[config.mk]
export PLATFORM = ihp-sg13g2
export DESIGN_NAME = alu_iterative
export DESIGN_NICKNAME = d
export VERILOG_FILES = /design/src/rtl/alu_pkg.sv /design/src/rtl/alu_logic_unit.sv /design/src/rtl/alu_iterative.sv
export SDC_FILE = /design/constraint.sdc
export NUM_CORES = 1
export LEC_CHECK = 0
export BUFFER_PORTS_ARGS = -buffer_cell sg13g2_buf_2
export CAP_MARGIN = 10
export CORE_MARGIN = 24
export CORE_UTILIZATION = 60
export CTS_BUF_LIST = sg13g2_buf_8
export DETAILED_ROUTE_END_ITERATION = 7
export GPL_TIMING_DRIVEN = 0
export PLACE_DENSITY_LB_ADDON = 0.15
export SLEW_MARGIN = 20
export SYNTH_ARGS = -nofsm -noshare
export SYNTH_HDL_FRONTEND = slang
export SYNTH_SLANG_ARGS = --single-unit
[constraint.sdc]
create_clock -name clk -period 2.2 [get_ports clk]
set_input_delay 0.11 -clock clk [delete_from_list [all_inputs] [get_ports clk]]
set_output_delay 0.11 -clock clk [all_outputs]
set_load 0.005 [all_outputs]
[src/rtl/alu_pkg.sv]
// Shared definitions for the iterative ALU: 4-bit operation codes, FSM state
// encoding and a small decode helper. Code 1001 (ALU_SLTU) is only honoured
// when the ALU_SLTU_EN macro is defined; otherwise it executes as ADD.
package alu_pkg;

    localparam logic [3:0] ALU_ADD  = 4'b0000;
    localparam logic [3:0] ALU_SUB  = 4'b0001;
    localparam logic [3:0] ALU_AND  = 4'b0010;
    localparam logic [3:0] ALU_OR   = 4'b0011;
    localparam logic [3:0] ALU_XOR  = 4'b0100;
    localparam logic [3:0] ALU_SLL  = 4'b0101;
    localparam logic [3:0] ALU_SRL  = 4'b0110;
    localparam logic [3:0] ALU_SRA  = 4'b0111;
    localparam logic [3:0] ALU_SLT  = 4'b1000;
    localparam logic [3:0] ALU_SLTU = 4'b1001;

    typedef enum logic [1:0] {
        StIdle  = 2'b00,
        StShift = 2'b01,
        StDone  = 2'b10
    } alu_state_t;

    // True for the three codes handled by the bit-serial shifter.
    function automatic logic is_shift(input logic [3:0] code);
        return (code == ALU_SLL) || (code == ALU_SRL) || (code == ALU_SRA);
    endfunction

endpackage

[src/rtl/alu_logic_unit.sv]
// Single-cycle combinational part of the ALU: ADD/SUB/AND/OR/XOR/SLT, plus
// SLTU when ALU_SLTU_EN is defined. Shift codes and undefined codes fall
// through to ADD; the top selects the shifter path for shifts.
module alu_logic_unit
    import alu_pkg::*;
#(
    parameter int unsigned XLEN = 32
) (
    input  logic [3:0]      alu_ctrl,
    input  logic [XLEN-1:0] op_a,
    input  logic [XLEN-1:0] op_b,
    output logic [XLEN-1:0] res
);

    logic w_lt_signed;
`ifdef ALU_SLTU_EN
    logic w_lt_unsigned;
    assign w_lt_unsigned = (op_a < op_b);
`endif

    assign w_lt_signed = ($signed(op_a) < $signed(op_b));

    // Decode the operation; anything not listed behaves as ADD.
    always_comb begin
        res = op_a + op_b;
        case (alu_ctrl)
            ALU_SUB: res = op_a - op_b;
            ALU_AND: res = op_a & op_b;
            ALU_OR:  res = op_a | op_b;
            ALU_XOR: res = op_a ^ op_b;
            ALU_SLT: res = {{(XLEN-1){1'b0}}, w_lt_signed};
`ifdef ALU_SLTU_EN
            ALU_SLTU: res = {{(XLEN-1){1'b0}}, w_lt_unsigned};
`endif
            default: res = op_a + op_b;
        endcase
    end

endmodule

[src/rtl/alu_iterative.sv]
// Area-reduced execute-stage ALU. Non-shift operations finish in one registered
// cycle; SLL/SRL/SRA shift one bit per cycle. Valid/ready on both sides, with
// no overlap between consecutive operations (IDLE -> SHIFT -> DONE).
// Optional feature: define ALU_SLTU_EN to enable code 1001 as SLTU.
module alu_iterative
    import alu_pkg::*;
#(
    parameter int unsigned XLEN = 32
) (
    input  logic            clk,
    input  logic            rst,
    input  logic            in_valid,
    output logic            in_ready,
    input  logic [3:0]      alu_ctrl,
    input  logic [XLEN-1:0] op_a,
    input  logic [XLEN-1:0] op_b,
    output logic            out_valid,
    input  logic            out_ready,
    output logic [XLEN-1:0] result,
    output logic            zero,
    output logic            busy
);

    localparam int unsigned ShW = $clog2(XLEN);
    localparam logic [ShW-1:0] CntOne = ShW'(1);

    alu_state_t      r_state;
    alu_state_t      w_state_next;
    logic [XLEN-1:0] r_acc;
    logic [ShW-1:0]  r_cnt;
    logic [3:0]      r_ctrl;
    logic [XLEN-1:0] r_result;

    logic [ShW-1:0]  w_shamt;
    logic            w_accept;
    logic            w_shift_start;
    logic [XLEN-1:0] w_logic_res;
    logic [XLEN-1:0] w_imm_res;
    logic [XLEN-1:0] w_acc_shift;

    assign w_shamt       = op_b[ShW-1:0];
    assign w_accept      = in_valid && (r_state == StIdle);
    assign w_shift_start = is_shift(alu_ctrl) && (w_shamt != '0);

    alu_logic_unit #(
        .XLEN (XLEN)
    ) u_logic (
        .alu_ctrl (alu_ctrl),
        .op_a     (op_a),
        .op_b     (op_b),
        .res      (w_logic_res)
    );

    // A shift by zero is a pass-through of op_a and completes like a logic op.
    assign w_imm_res = is_shift(alu_ctrl) ? op_a : w_logic_res;

    // One-bit step of the serial shifter, selected by the latched code.
    always_comb begin
        w_acc_shift = {r_acc[XLEN-2:0], 1'b0};
        case (r_ctrl)
            ALU_SRL: w_acc_shift = {1'b0, r_acc[XLEN-1:1]};
            ALU_SRA: w_acc_shift = {r_acc[XLEN-1], r_acc[XLEN-1:1]};
            default: w_acc_shift = {r_acc[XLEN-2:0], 1'b0};
        endcase
    end

    // FSM state register.
    always_ff @(posedge clk) begin
        if (rst) begin
            r_state <= StIdle;
        end else begin
            r_state <= w_state_next;
        end
    end

    // Next-state and handshake outputs.
    always_comb begin
        w_state_next = r_state;
        in_ready     = 1'b0;
        out_valid    = 1'b0;
        busy         = 1'b1;
        unique case (r_state)
            StIdle: begin
                in_ready = 1'b1;
                busy     = 1'b0;
                if (in_valid) begin
                    w_state_next = w_shift_start ? StShift : StDone;
                end
            end
            StShift: begin
                if (r_cnt == CntOne) begin
                    w_state_next = StDone;
                end
            end
            StDone: begin
                out_valid = 1'b1;
                if (out_ready) begin
                    w_state_next = StIdle;
                end
            end
            default: w_state_next = StIdle;
        endcase
        zero = out_valid && (r_result == '0);
    end

    // Datapath: operand latch, shift accumulator/counter and result register.
    always_ff @(posedge clk) begin
        if (rst) begin
            r_acc    <= '0;
            r_cnt    <= '0;
            r_ctrl   <= ALU_ADD;
            r_result <= '0;
        end else begin
            case (r_state)
                StIdle: begin
                    if (w_accept) begin
                        r_ctrl <= alu_ctrl;
                        if (w_shift_start) begin
                            r_acc <= op_a;
                            r_cnt <= w_shamt;
                        end else begin
                            r_result <= w_imm_res;
                        end
                    end
                end
                StShift: begin
                    r_acc <= w_acc_shift;
                    r_cnt <= r_cnt - CntOne;
                    if (r_cnt == CntOne) begin
                        r_result <= w_acc_shift;
                    end
                end
                default: ;
            endcase
        end
    end

    assign result = r_result;

endmodule

==> flow_summary.json, run 1 <==
{
  "power.share.clock_pct": 21.3,
  "cts.reportedPaths.clkPinSlew_ps": 30,
  "static-leakage-power_nw": 568,
  "layout_common_cells": "buf_1, o21ai_1, nand2_1",
  "syn2layout_area_growth_pct": 16.9,
  "worstPathArrival_ps": 2370,
  "io_buffers": 58,
  "floorplan.rows": 43,
  "intPower_mw": 3.14,
  "vdd_ir_drop_max_uv": 3630,
  "p_switching_mw": 1.39,
  "die_w_um": 217,
  "power_per_cell_area_nw_per_um2": 227,
  "fin_crit_ps": 2270,
  "cts_root_buffer": "buf_8",
  "post_cts_hold_buffer_count": 0,
  "clk_path_buf_depth": 2,
  "comb_power_share_pct": 33.6,
  "worst_path_largest_cell_delay_ps": 320,
  "grt_start_max_net_pins": 17,
  "routabilityCongestion": 0.537,
  "path_common_cell": "buf_1",
  "tritoncts_num_sinks": 75,
  "total_die_area_um2": 46900,
  "crit_required_ps": 2290,
  "most_common_library_cell_in_the_layout_ignoring_fill_and_taps": "buf_1",
  "die_height_um": 217,
  "syn-cell-area_um2": 17100,
  "fmax_mhz": 440,
  "synth.avg_cell_area_um2": 11.7,
  "drt_iter0_markers": 1316,
  "synth_comb_area_leader": "simple AND/OR/NAND/NOR gates",
  "antenna-diode-count": 0,
  "max_cap_violations": 0,
  "rrSetupSlack_ps": 60,
  "finalCoreUtilization_pct": 72.8,
  "cts_buffers": 17,
  "total_power_mw": 4.53,
  "cts_tree": "built",
  "post-dp-hpwl_mm": 45.9,
  "cp.buffers_inverters": 7,
  "status": "finished with violations",
  "cp_cell_sequence": "buf_1 > buf_1 > buf_2 > buf_1 > buf_1 > buf_1 > buf_1 > o21ai_1 > a221oi_1 > o21ai_1 > a221oi_1",
  "worst_slew_margin_pct": 84.1,
  "post_drt_wl_per_cell_um": 32.7,
  "timing.hold.worst.class": "in -> reg",
  "drc_errors": 0,
  "setup_viol_count_final": 3,
  "via_count_of_the_first_global_routing_pass": 11430,
  "crit_path_category": "in -> reg",
  "synth_seq_cells": 75,
  "vias_per_cell": 7.07,
  "synthesis_warnings": 1,
  "worst_skew_pair.late_latency_ps": 230,
  "critical-path-slowest-cell": "buf_1",
  "worst-slew-pin-transition_ps": 399,
  "swShare_pct": 30.6,
  "synth.area.mux_share_pct": 4.59,
  "number_of_antenna_violations_at_the_first_check_in_global_routing": 0,
  "ys_types": 39,
  "overall_overflow_remaining_after_global_route": 0,
  "power_frac_seq_pct": 45.1,
  "timing.final.hold_violations": 0,
  "core-area_um2": 27400,
  "grt_first_pass_wirelength_mm": 83.5,
  "layout_worst_path_cycle_share_pct": 103,
  "postRouteWirelength_mm": 57.5,
  "yosys_most_used_dff": "dfrbpq_1",
  "placed_inst_area_um2": 18900,
  "drtPass1Iterations": 5,
  "synth_simple_gate_area_share_pct": 29.7,
  "global_router_s_overall_resource_usage_pct": 15.6,
  "floorplan.io_pins": 108,
  "postLayoutCellArea_um2": 19900,
  "rsz0062_at_grt": "yes",
  "postSynthCellCount": 1458,
  "timing.critical_path.max_delay_family": "buffers and inverters",
  "route.antenna.remaining_nets": 0,
  "timing.critical_path.to_type": "register",
  "synth_compound_area_share_pct": 27.9,
  "fanout_violations": 1,
  "num-nets-final": 1830,
  "fin_setup_tns_ps": -104,
  "finalMaxSlewViolations": 0,
  "critPathMaxFanout": 8,
  "drive_above_1_share_pct": 9.94,
  "fin_skew_ps": 4.64,
  "starting_utilization_of_the_core_area_pct": 62.3,
  "failing_checks": "fanout limit, setup timing",
  "cts.htree.levels": 4,
  "hold_ws_ps": 92.3,
  "critical_path_start_type": "input pin",
  "n_tap_cell": 0,
  "num_vias": 12446,
  "yosys.area_share.xor_xnor_pct": 6.04,
  "synth.yosys.seq_area_share_pct": 21.5,
  "setup_ws_ps": -74.6
}
-- timing repair --
action / 4_1_cts / 5_1_grt
setup buffers: 6 / 40
pin swaps: 7 / 27
gates resized for setup: 12 / 45
cloned: 0 / 0
setup endpoints to repair: 23 / 31
-- cells by family after synthesis --
family | count (synthesis)
AO/OA/AOI/OAI | 472
XOR/XNOR | 71
buffers and inverters | 197
flip-flops | 75
multiplexers | 43
other | 1
AND/OR/NAND/NOR | 599
-- worst reg2reg max path, stage delays in order (launching register included) --
cell and delay (ps):
dfrbpq_1 170, buf_1 120, nand2b_1 100, buf_1 140, buf_2 180, a21oi_2 130, or3_1 250, buf_1 190
buf_2 200, buf_2 170, buf_2 170, nor2_1 70, nor3_1 110
-- worst paths after layout --
| check | startpoint | cells past startpoint | to |
|---|---|---|---|
| worst min-delay path | op_b[0] | 3 | r_cnt[0] |
| worst max-delay path | alu_ctrl[1] | 11 | result[17] |
| worst min register to register | r_ctrl[2] | 2 | r_ctrl[2] |
| worst max register to register | r_state[1] | 12 | result[4] |
-- power by group through the flow --
stage / logic [mW] / registers (mW) / clock network (mW)
final: 1.53 / 2.04 / 0.966
after detailed placement: 1.40 / 2.06 / 0
after global placement: 1.31 / 2.05 / 0
after global routing: 1.63 / 2.05 / 1.01
after floorplan: 0.935 / 2.04 / 0
after CTS: 1.42 / 2.04 / 0.956
-- final cells by class --
type / instances / area, um2
clock buffers: 17 / 401
fillers: 1418 / 7460
repair buffers: 210 / 1800
multi-input cells: 1185 / 11800
inverters: 49 / 270
plain buffers: 145 / 1440
tie cells: 75 / 544
clock inverters: 5 / 27.2
flip-flops and latches: 75 / 3670
-- through the flow --
stage,std cells,setup WS [ps]
6_report,1761,-74.6
4_1_cts,1724,7.78
5_1_grt,1761,-98.8
3_5_place_dp,1696,-520
2_1_floorplan,1532,225
3_3_place_gp,1590,-280
-- state kept, by name, summed over array words and instances (netlist names) --
signal and cells:
r_ctrl 4, result 32, r_acc 32, r_cnt 5, r_state 2
-- cell usage after synthesis (3+ instances only) --
cell type,count,area share [%]
mux2_1,42,4.5
xor2_1,28,2.4
nand3b_1,3,0.22
buf_4,7,0.60
a21o_1,32,2.4
a22oi_1,26,1.7
nand2_1,177,7.5
a21oi_1,163,8.7
nor4_1,24,1.5
inv_1,48,1.5
o21ai_1,194,10
nand2b_1,39,2.1
buf_2,8,0.43
and4_1,3,0.26
xnor2_1,43,3.7
nand3_1,37,2.0
or4_1,4,0.34
dfrbpq_1,75,22
nor2_1,136,5.8
or3_1,9,0.67
or2_1,19,1.0
nand4_1,10,0.64
buf_1,114,4.9
buf_8,17,2.4
nor3_1,63,3.4
a21oi_2,3,0.26
nor2b_1,41,2.2
and3_1,6,0.45
a221oi_1,54,4.6
and2_1,22,1.2
-- layer usage --
metal	global-route usage (%)	wire (um)	vias to the layer above	share of wire (%)
Metal1	-	-	5671	-
Metal3	24.0	24700	1060	43
Metal2	35.3	23100	5613	40
Metal4	3.60	8520	102	15
Metal5	1.02	1280	-	2.2
Note: power is estimated with default switching activity, not from simulation.
==> run 2, diff against run 1 <==
- BUFFER_PORTS_ARGS: -buffer_cell sg13g2_buf_2 -> -buffer_cell sg13g2_buf_4
- CORE_ASPECT_RATIO: default -> 1.1
==> flow_summary.json, run 2 (synthesis gave the netlist of run 1 again) <==
{
  "status": "finished with violations",
  "failing_checks": "fanout limit",
  "setup_ws_ps": 52.9,
  "placement.setup.worst_slack_ps": -400,
  "route.antenna.remaining_nets": 0,
  "layout_common_cells": "buf_1, o21ai_1, nand2_1",
  "grt_first_pass_wirelength_mm": 78.4,
  "overall_overflow_remaining_after_global_route": 0,
  "worst-slew-pin-transition_ps": 368,
  "drc_errors": 0,
  "clk_path_buf_depth": 2,
  "timing.critical_path.to_type": "register",
  "finalCoreUtilization_pct": 71.8,
  "die_height_um": 225,
  "worstPathArrival_ps": 2250,
  "drive_above_1_share_pct": 8.60,
  "fill_cells": 1477,
  "routabilityCongestion": 0.538,
  "vdd_ir_drop_max_uv": 5840,
  "setup.worst_path.start": "op_b[8]",
  "min-delay-start": "op_b[0]",
  "layout_worst_path_cycle_share_pct": 97.6,
  "worst_path_largest_cell_delay_ps": 280,
  "crit_required_ps": 2300,
  "cts_root_buffer": "buf_8",
  "post_drt_wl_per_cell_um": 30.3,
  "drt_iter0_markers": 1186,
  "cp.buffers_inverters": 3,
  "fin_skew_ps": 7.17,
  "drtPass1Iterations": 7,
  "static-leakage-power_nw": 586,
  "timing.hold.worst.class": "in -> reg",
  "crit_path_category": "in -> reg",
  "rrSetupSlack_ps": 130,
  "setup_viol_count_final": 0,
  "worst_hold_path.endpoint": "r_cnt[0]",
  "global_route.usage.metal4_pct": 1.75,
  "floorplan.io_pins": 108,
  "fin_crit_ps": 2150,
  "finalMaxSlewViolations": 0,
  "starting_utilization_of_the_core_area_pct": 61.2,
  "min_path_cells": 3,
  "critPathMaxFanout": 8,
  "num_vias": 11951,
  "max_cap_violations": 0,
  "cts_tree": "built",
  "n_tap_cell": 0,
  "floorplan.rows": 46,
  "regToRegStartpoint": "r_state[1]",
  "path_common_cell": "o21ai_1",
  "postRouteWirelength_mm": 52.9,
  "grt.metal2_usage_pct": 33.8,
  "via_count_of_the_first_global_routing_pass": 11185,
  "io_buffers": 58,
  "cp_cell_sequence": "buf_1 > buf_1 > xor2_1 > nor4_1 > and2_1 > o21ai_1 > nand3_1 > buf_2 > o21ai_1 > a22oi_1 > xnor2_1 > a21o_1 > a221oi_1 > o21ai_1 > o21ai_1",
  "worst_slew_margin_pct": 85.3,
  "regToRegEndpoint": "result[21]",
  "timing.critical_path.max_delay_family": "compound AO/OA/AOI/OAI gates",
  "timing.final.hold_violations": 0,
  "total_die_area_um2": 46900,
  "reg2reg_depth": 11,
  "rsz0062_at_grt": "yes",
  "die_w_um": 209,
  "syn2layout_area_growth_pct": 17.3,
  "grt_start_max_net_pins": 17,
  "number_of_antenna_violations_at_the_first_check_in_global_routing": 0,
  "core-area_um2": 27900,
  "grt_busiest_layer": "Metal2",
  "power_per_cell_area_nw_per_um2": 224,
  "num-nets-final": 1813,
  "tritoncts_num_sinks": 75,
  "antenna-diode-count": 0,
  "fmax_mhz": 466,
  "fanout_violations": 1,
  "most_common_library_cell_in_the_layout_ignoring_fill_and_taps": "buf_1",
  "critical_path_start_type": "input pin",
  "cts.htree.levels": 4,
  "worst_skew_pair.late_latency_ps": 230,
  "hold_ws_ps": 96.8,
  "total_power_mw": 4.49,
  "global_router_s_overall_resource_usage_pct": 14.6,
  "cts.reportedPaths.clkPinSlew_ps": 30,
  "post-dp-hpwl_mm": 43.9,
  "fin_setup_tns_ps": 0,
  "grt_use_metal3_pct": 24.0,
  "cts_buffers": 17,
  "vias_per_cell": 6.85,
  "critical-path-slowest-cell": "nor4_1"
}
==> run 2: worst max path at each step <==
stage / end / slack [ps] / cells past startpoint
finish: result[22] / 50 / 15
floorplan: result[30] / 230 / 15
CTS: result[12] / 20 / 12
global route: result[22] / -20 / 15
global placement: result[23] / -210 / 13
detailed placement: result[23] / -400 / 14
==> run 2: report_power, final <==
| part | switching [mW] | internal (mW) | total [mW] |
|---|---|---|---|
| Clock | 0.365 | 0.568 | 0.934 |
| Sequential | 0.0597 | 1.98 | 2.04 |
| Combinational | 0.899 | 0.611 | 1.51 |
==> run 2: through the flow <==
| stage | cells | area, um2 |
|---|---|---|
| 4_1_cts | 1723 | 19700 |
| 3_5_place_dp | 1696 | 19200 |
| 3_3_place_gp | 1590 | 18400 |
| 6_report | 1744 | 20000 |
| 2_1_floorplan | 1532 | 17600 |
| 5_1_grt | 1744 | 20000 |
==> run 2: cell type report <==
cell class | instances | area [um2] | share of cell area (%)
buffer | 145 | 1430 | 7.14
clock buffer | 17 | 401 | 2.00
clock inverter | 5 | 27.2 | 0.136
inverter | 49 | 269 | 1.34
multi-input combinational | 1185 | 11700 | 58.7
sequential | 75 | 3670 | 18.4
tie | 75 | 544 | 2.72
timing repair buffer | 193 | 1920 | 9.60
==> run 2: tightest hold or removal path, cell delays in order <==
cell and delay [ps]:
buf_8 70, nor2_1 60, nor4_1 50
==> run 2: repair_timing <==
action                     CTS  global route
pin swaps                    3            27
setup buffers                5            24
setup endpoints to repair   24            27
resized for setup            6            33
hold buffers                 0             0
==> run 2: routing by layer <==
metal	wire length (um)	part of all wire (%)
Metal5	188	0.36
Metal4	6230	12
Metal3	24100	46
Metal2	22400	42
==> run 3, diff against run 2 <==
- RECOVER_POWER: default -> 25
- SETUP_SLACK_MARGIN: default -> 0.2
==> flow_summary.json, run 3 (synthesis gave the netlist of run 1 again) <==
{
  "setup_ws_ps": 109,
  "starting_utilization_of_the_core_area_pct": 61.2,
  "worst_path_largest_cell_delay_ps": 170,
  "die_height_um": 225,
  "critPathMaxFanout": 4,
  "total_die_area_um2": 46900,
  "postLayoutCellArea_um2": 20800,
  "cts.reportedPaths.clkPinSlew_ps": 30,
  "num-nets-final": 1855,
  "worst_skew_pair.late_latency_ps": 230,
  "fin_crit_ps": 2090,
  "regToRegStartpoint": "r_state[1]",
  "grt_first_pass_wirelength_mm": 79.1,
  "static-leakage-power_nw": 552,
  "fanout_violations": 1,
  "post_drt_wl_per_cell_um": 30.4,
  "cts.htree.levels": 4,
  "core-area_um2": 27900,
  "fin_setup_tns_ps": 0,
  "postRouteWirelength_mm": 54.3,
  "floorplan.io_pins": 108,
  "power_per_cell_area_nw_per_um2": 219,
  "critical_path_start_type": "input pin",
  "placement.setup.worst_slack_ps": -400,
  "cp_cell_sequence": "buf_16 > buf_16 > buf_2 > buf_16 > nand2b_2 > nor3_2 > or4_1 > buf_2 > a21oi_2 > nor3_2 > buf_1 > o21ai_1 > a221oi_1 > buf_2 > o21ai_1 > nand3_1 > buf_4 > buf_1 > o21ai_1 > and2_1 > nor4_2",
  "global_router_s_overall_resource_usage_pct": 14.8,
  "tritoncts_num_sinks": 75,
  "drc_errors": 0,
  "fill_cells": 1403,
  "drive_above_1_share_pct": 11.1,
  "worst_slew_margin_pct": 83.8,
  "io_buffers": 58,
  "floorplan.rows": 46,
  "max_cap_violations": 0,
  "number_of_antenna_violations_at_the_first_check_in_global_routing": 0,
  "n_tap_cell": 0,
  "layout_common_cells": "buf_1, o21ai_1, nand2_1",
  "syn2layout_area_growth_pct": 22.0,
  "die_w_um": 209,
  "fin_skew_ps": 6.97,
  "worstPathArrival_ps": 2190,
  "min-delay-start": "op_b[0]",
  "cts_root_buffer": "buf_8",
  "most_common_library_cell_in_the_layout_ignoring_fill_and_taps": "buf_1",
  "timing.critical_path.to_type": "register",
  "critical-path-slowest-cell": "nor3_2",
  "timing.hold.worst.class": "in -> reg",
  "layout_worst_path_cycle_share_pct": 95.0,
  "drt_iter0_markers": 1279,
  "cts_tree": "built",
  "crit_required_ps": 2300,
  "route.antenna.remaining_nets": 0,
  "via_count_of_the_first_global_routing_pass": 11278,
  "cts_buffers": 17,
  "status": "finished with violations",
  "clk_path_buf_depth": 2,
  "grt_start_max_net_pins": 17,
  "fmax_mhz": 478,
  "hold_ws_ps": 98.8,
  "setup.worst_path.start": "op_a[0]",
  "antenna-diode-count": 0,
  "finalCoreUtilization_pct": 74.6,
  "rsz0062_at_grt": "yes",
  "drtPass1Iterations": 5,
  "setup_viol_count_final": 0,
  "placed_inst_area_um2": 19200,
  "vdd_ir_drop_max_uv": 4530,
  "failing_checks": "fanout limit",
  "num_vias": 12248,
  "finalMaxSlewViolations": 0,
  "routabilityCongestion": 0.538,
  "crit_path_category": "in -> reg",
  "timing.final.hold_violations": 0,
  "vias_per_cell": 6.86,
  "overall_overflow_remaining_after_global_route": 0,
  "worst-slew-pin-transition_ps": 405,
  "post-dp-hpwl_mm": 43.9
}
==> run 3: through the flow <==
step | std cells | power (mW)
floorplan | 1532 | 2.97
global placement | 1590 | 3.39
detailed placement | 1696 | 3.48
CTS | 1742 | 4.45
global route | 1786 | 4.74
finish | 1786 | 4.56
==> run 3: where the power goes <==
part / switching, mW / total [mW] / internal (mW)
Combinational: 0.932 / 1.59 / 0.655
Sequential: 0.0546 / 2.04 / 1.98
Clock: 0.366 / 0.934 / 0.568
==> run 3: worst max-delay path: cells and delay by family <==
| kind | cells | cell delay [ps] |
|---|---|---|
| AND/OR/NAND/NOR | 7 | 820 |
| buffers and inverters | 9 | 790 |
| AO/OA/AOI/OAI | 5 | 490 |
==> run 3: final timing paths <==
kind	depth (start not counted)	slack, ps	to
setup / recovery	21	110	result[0]
hold / removal	3	100	r_cnt[0]
setup reg to reg	11	240	result[22]
hold reg to reg	2	310	result[29]
==> run 3: final cells by class <==
type / count / area [um2] / area share (%)
multi-input combinational: 1185 / 12000 / 57.5
sequential: 75 / 3670 / 17.7
timing repair buffer: 232 / 2410 / 11.6
buffer: 148 / 1510 / 7.24
tie: 75 / 544 / 2.62
clock buffer: 17 / 401 / 1.93
inverter: 49 / 278 / 1.33
clock inverter: 5 / 27.2 / 0.131
==> run 3: per-layer routing <==
layer | global-route usage [%] | wire length, um | up-vias | share of wire, %
Metal2 | 34.4 | 22700 | 5546 | 42
Metal4 | 1.57 | 7220 | 39 | 13
Metal3 | 24.1 | 24200 | 934 | 45
Metal1 | - | - | 5729 | -
Metal5 | 0 | 231 | - | 0.43
==> run 3: timing repair <==
item,in CTS,in global routing
setup buffers,24,44
endpoints found under the setup margin,30,35
hold buffers,0,0
resized for setup,42,85
pin swaps,32,85
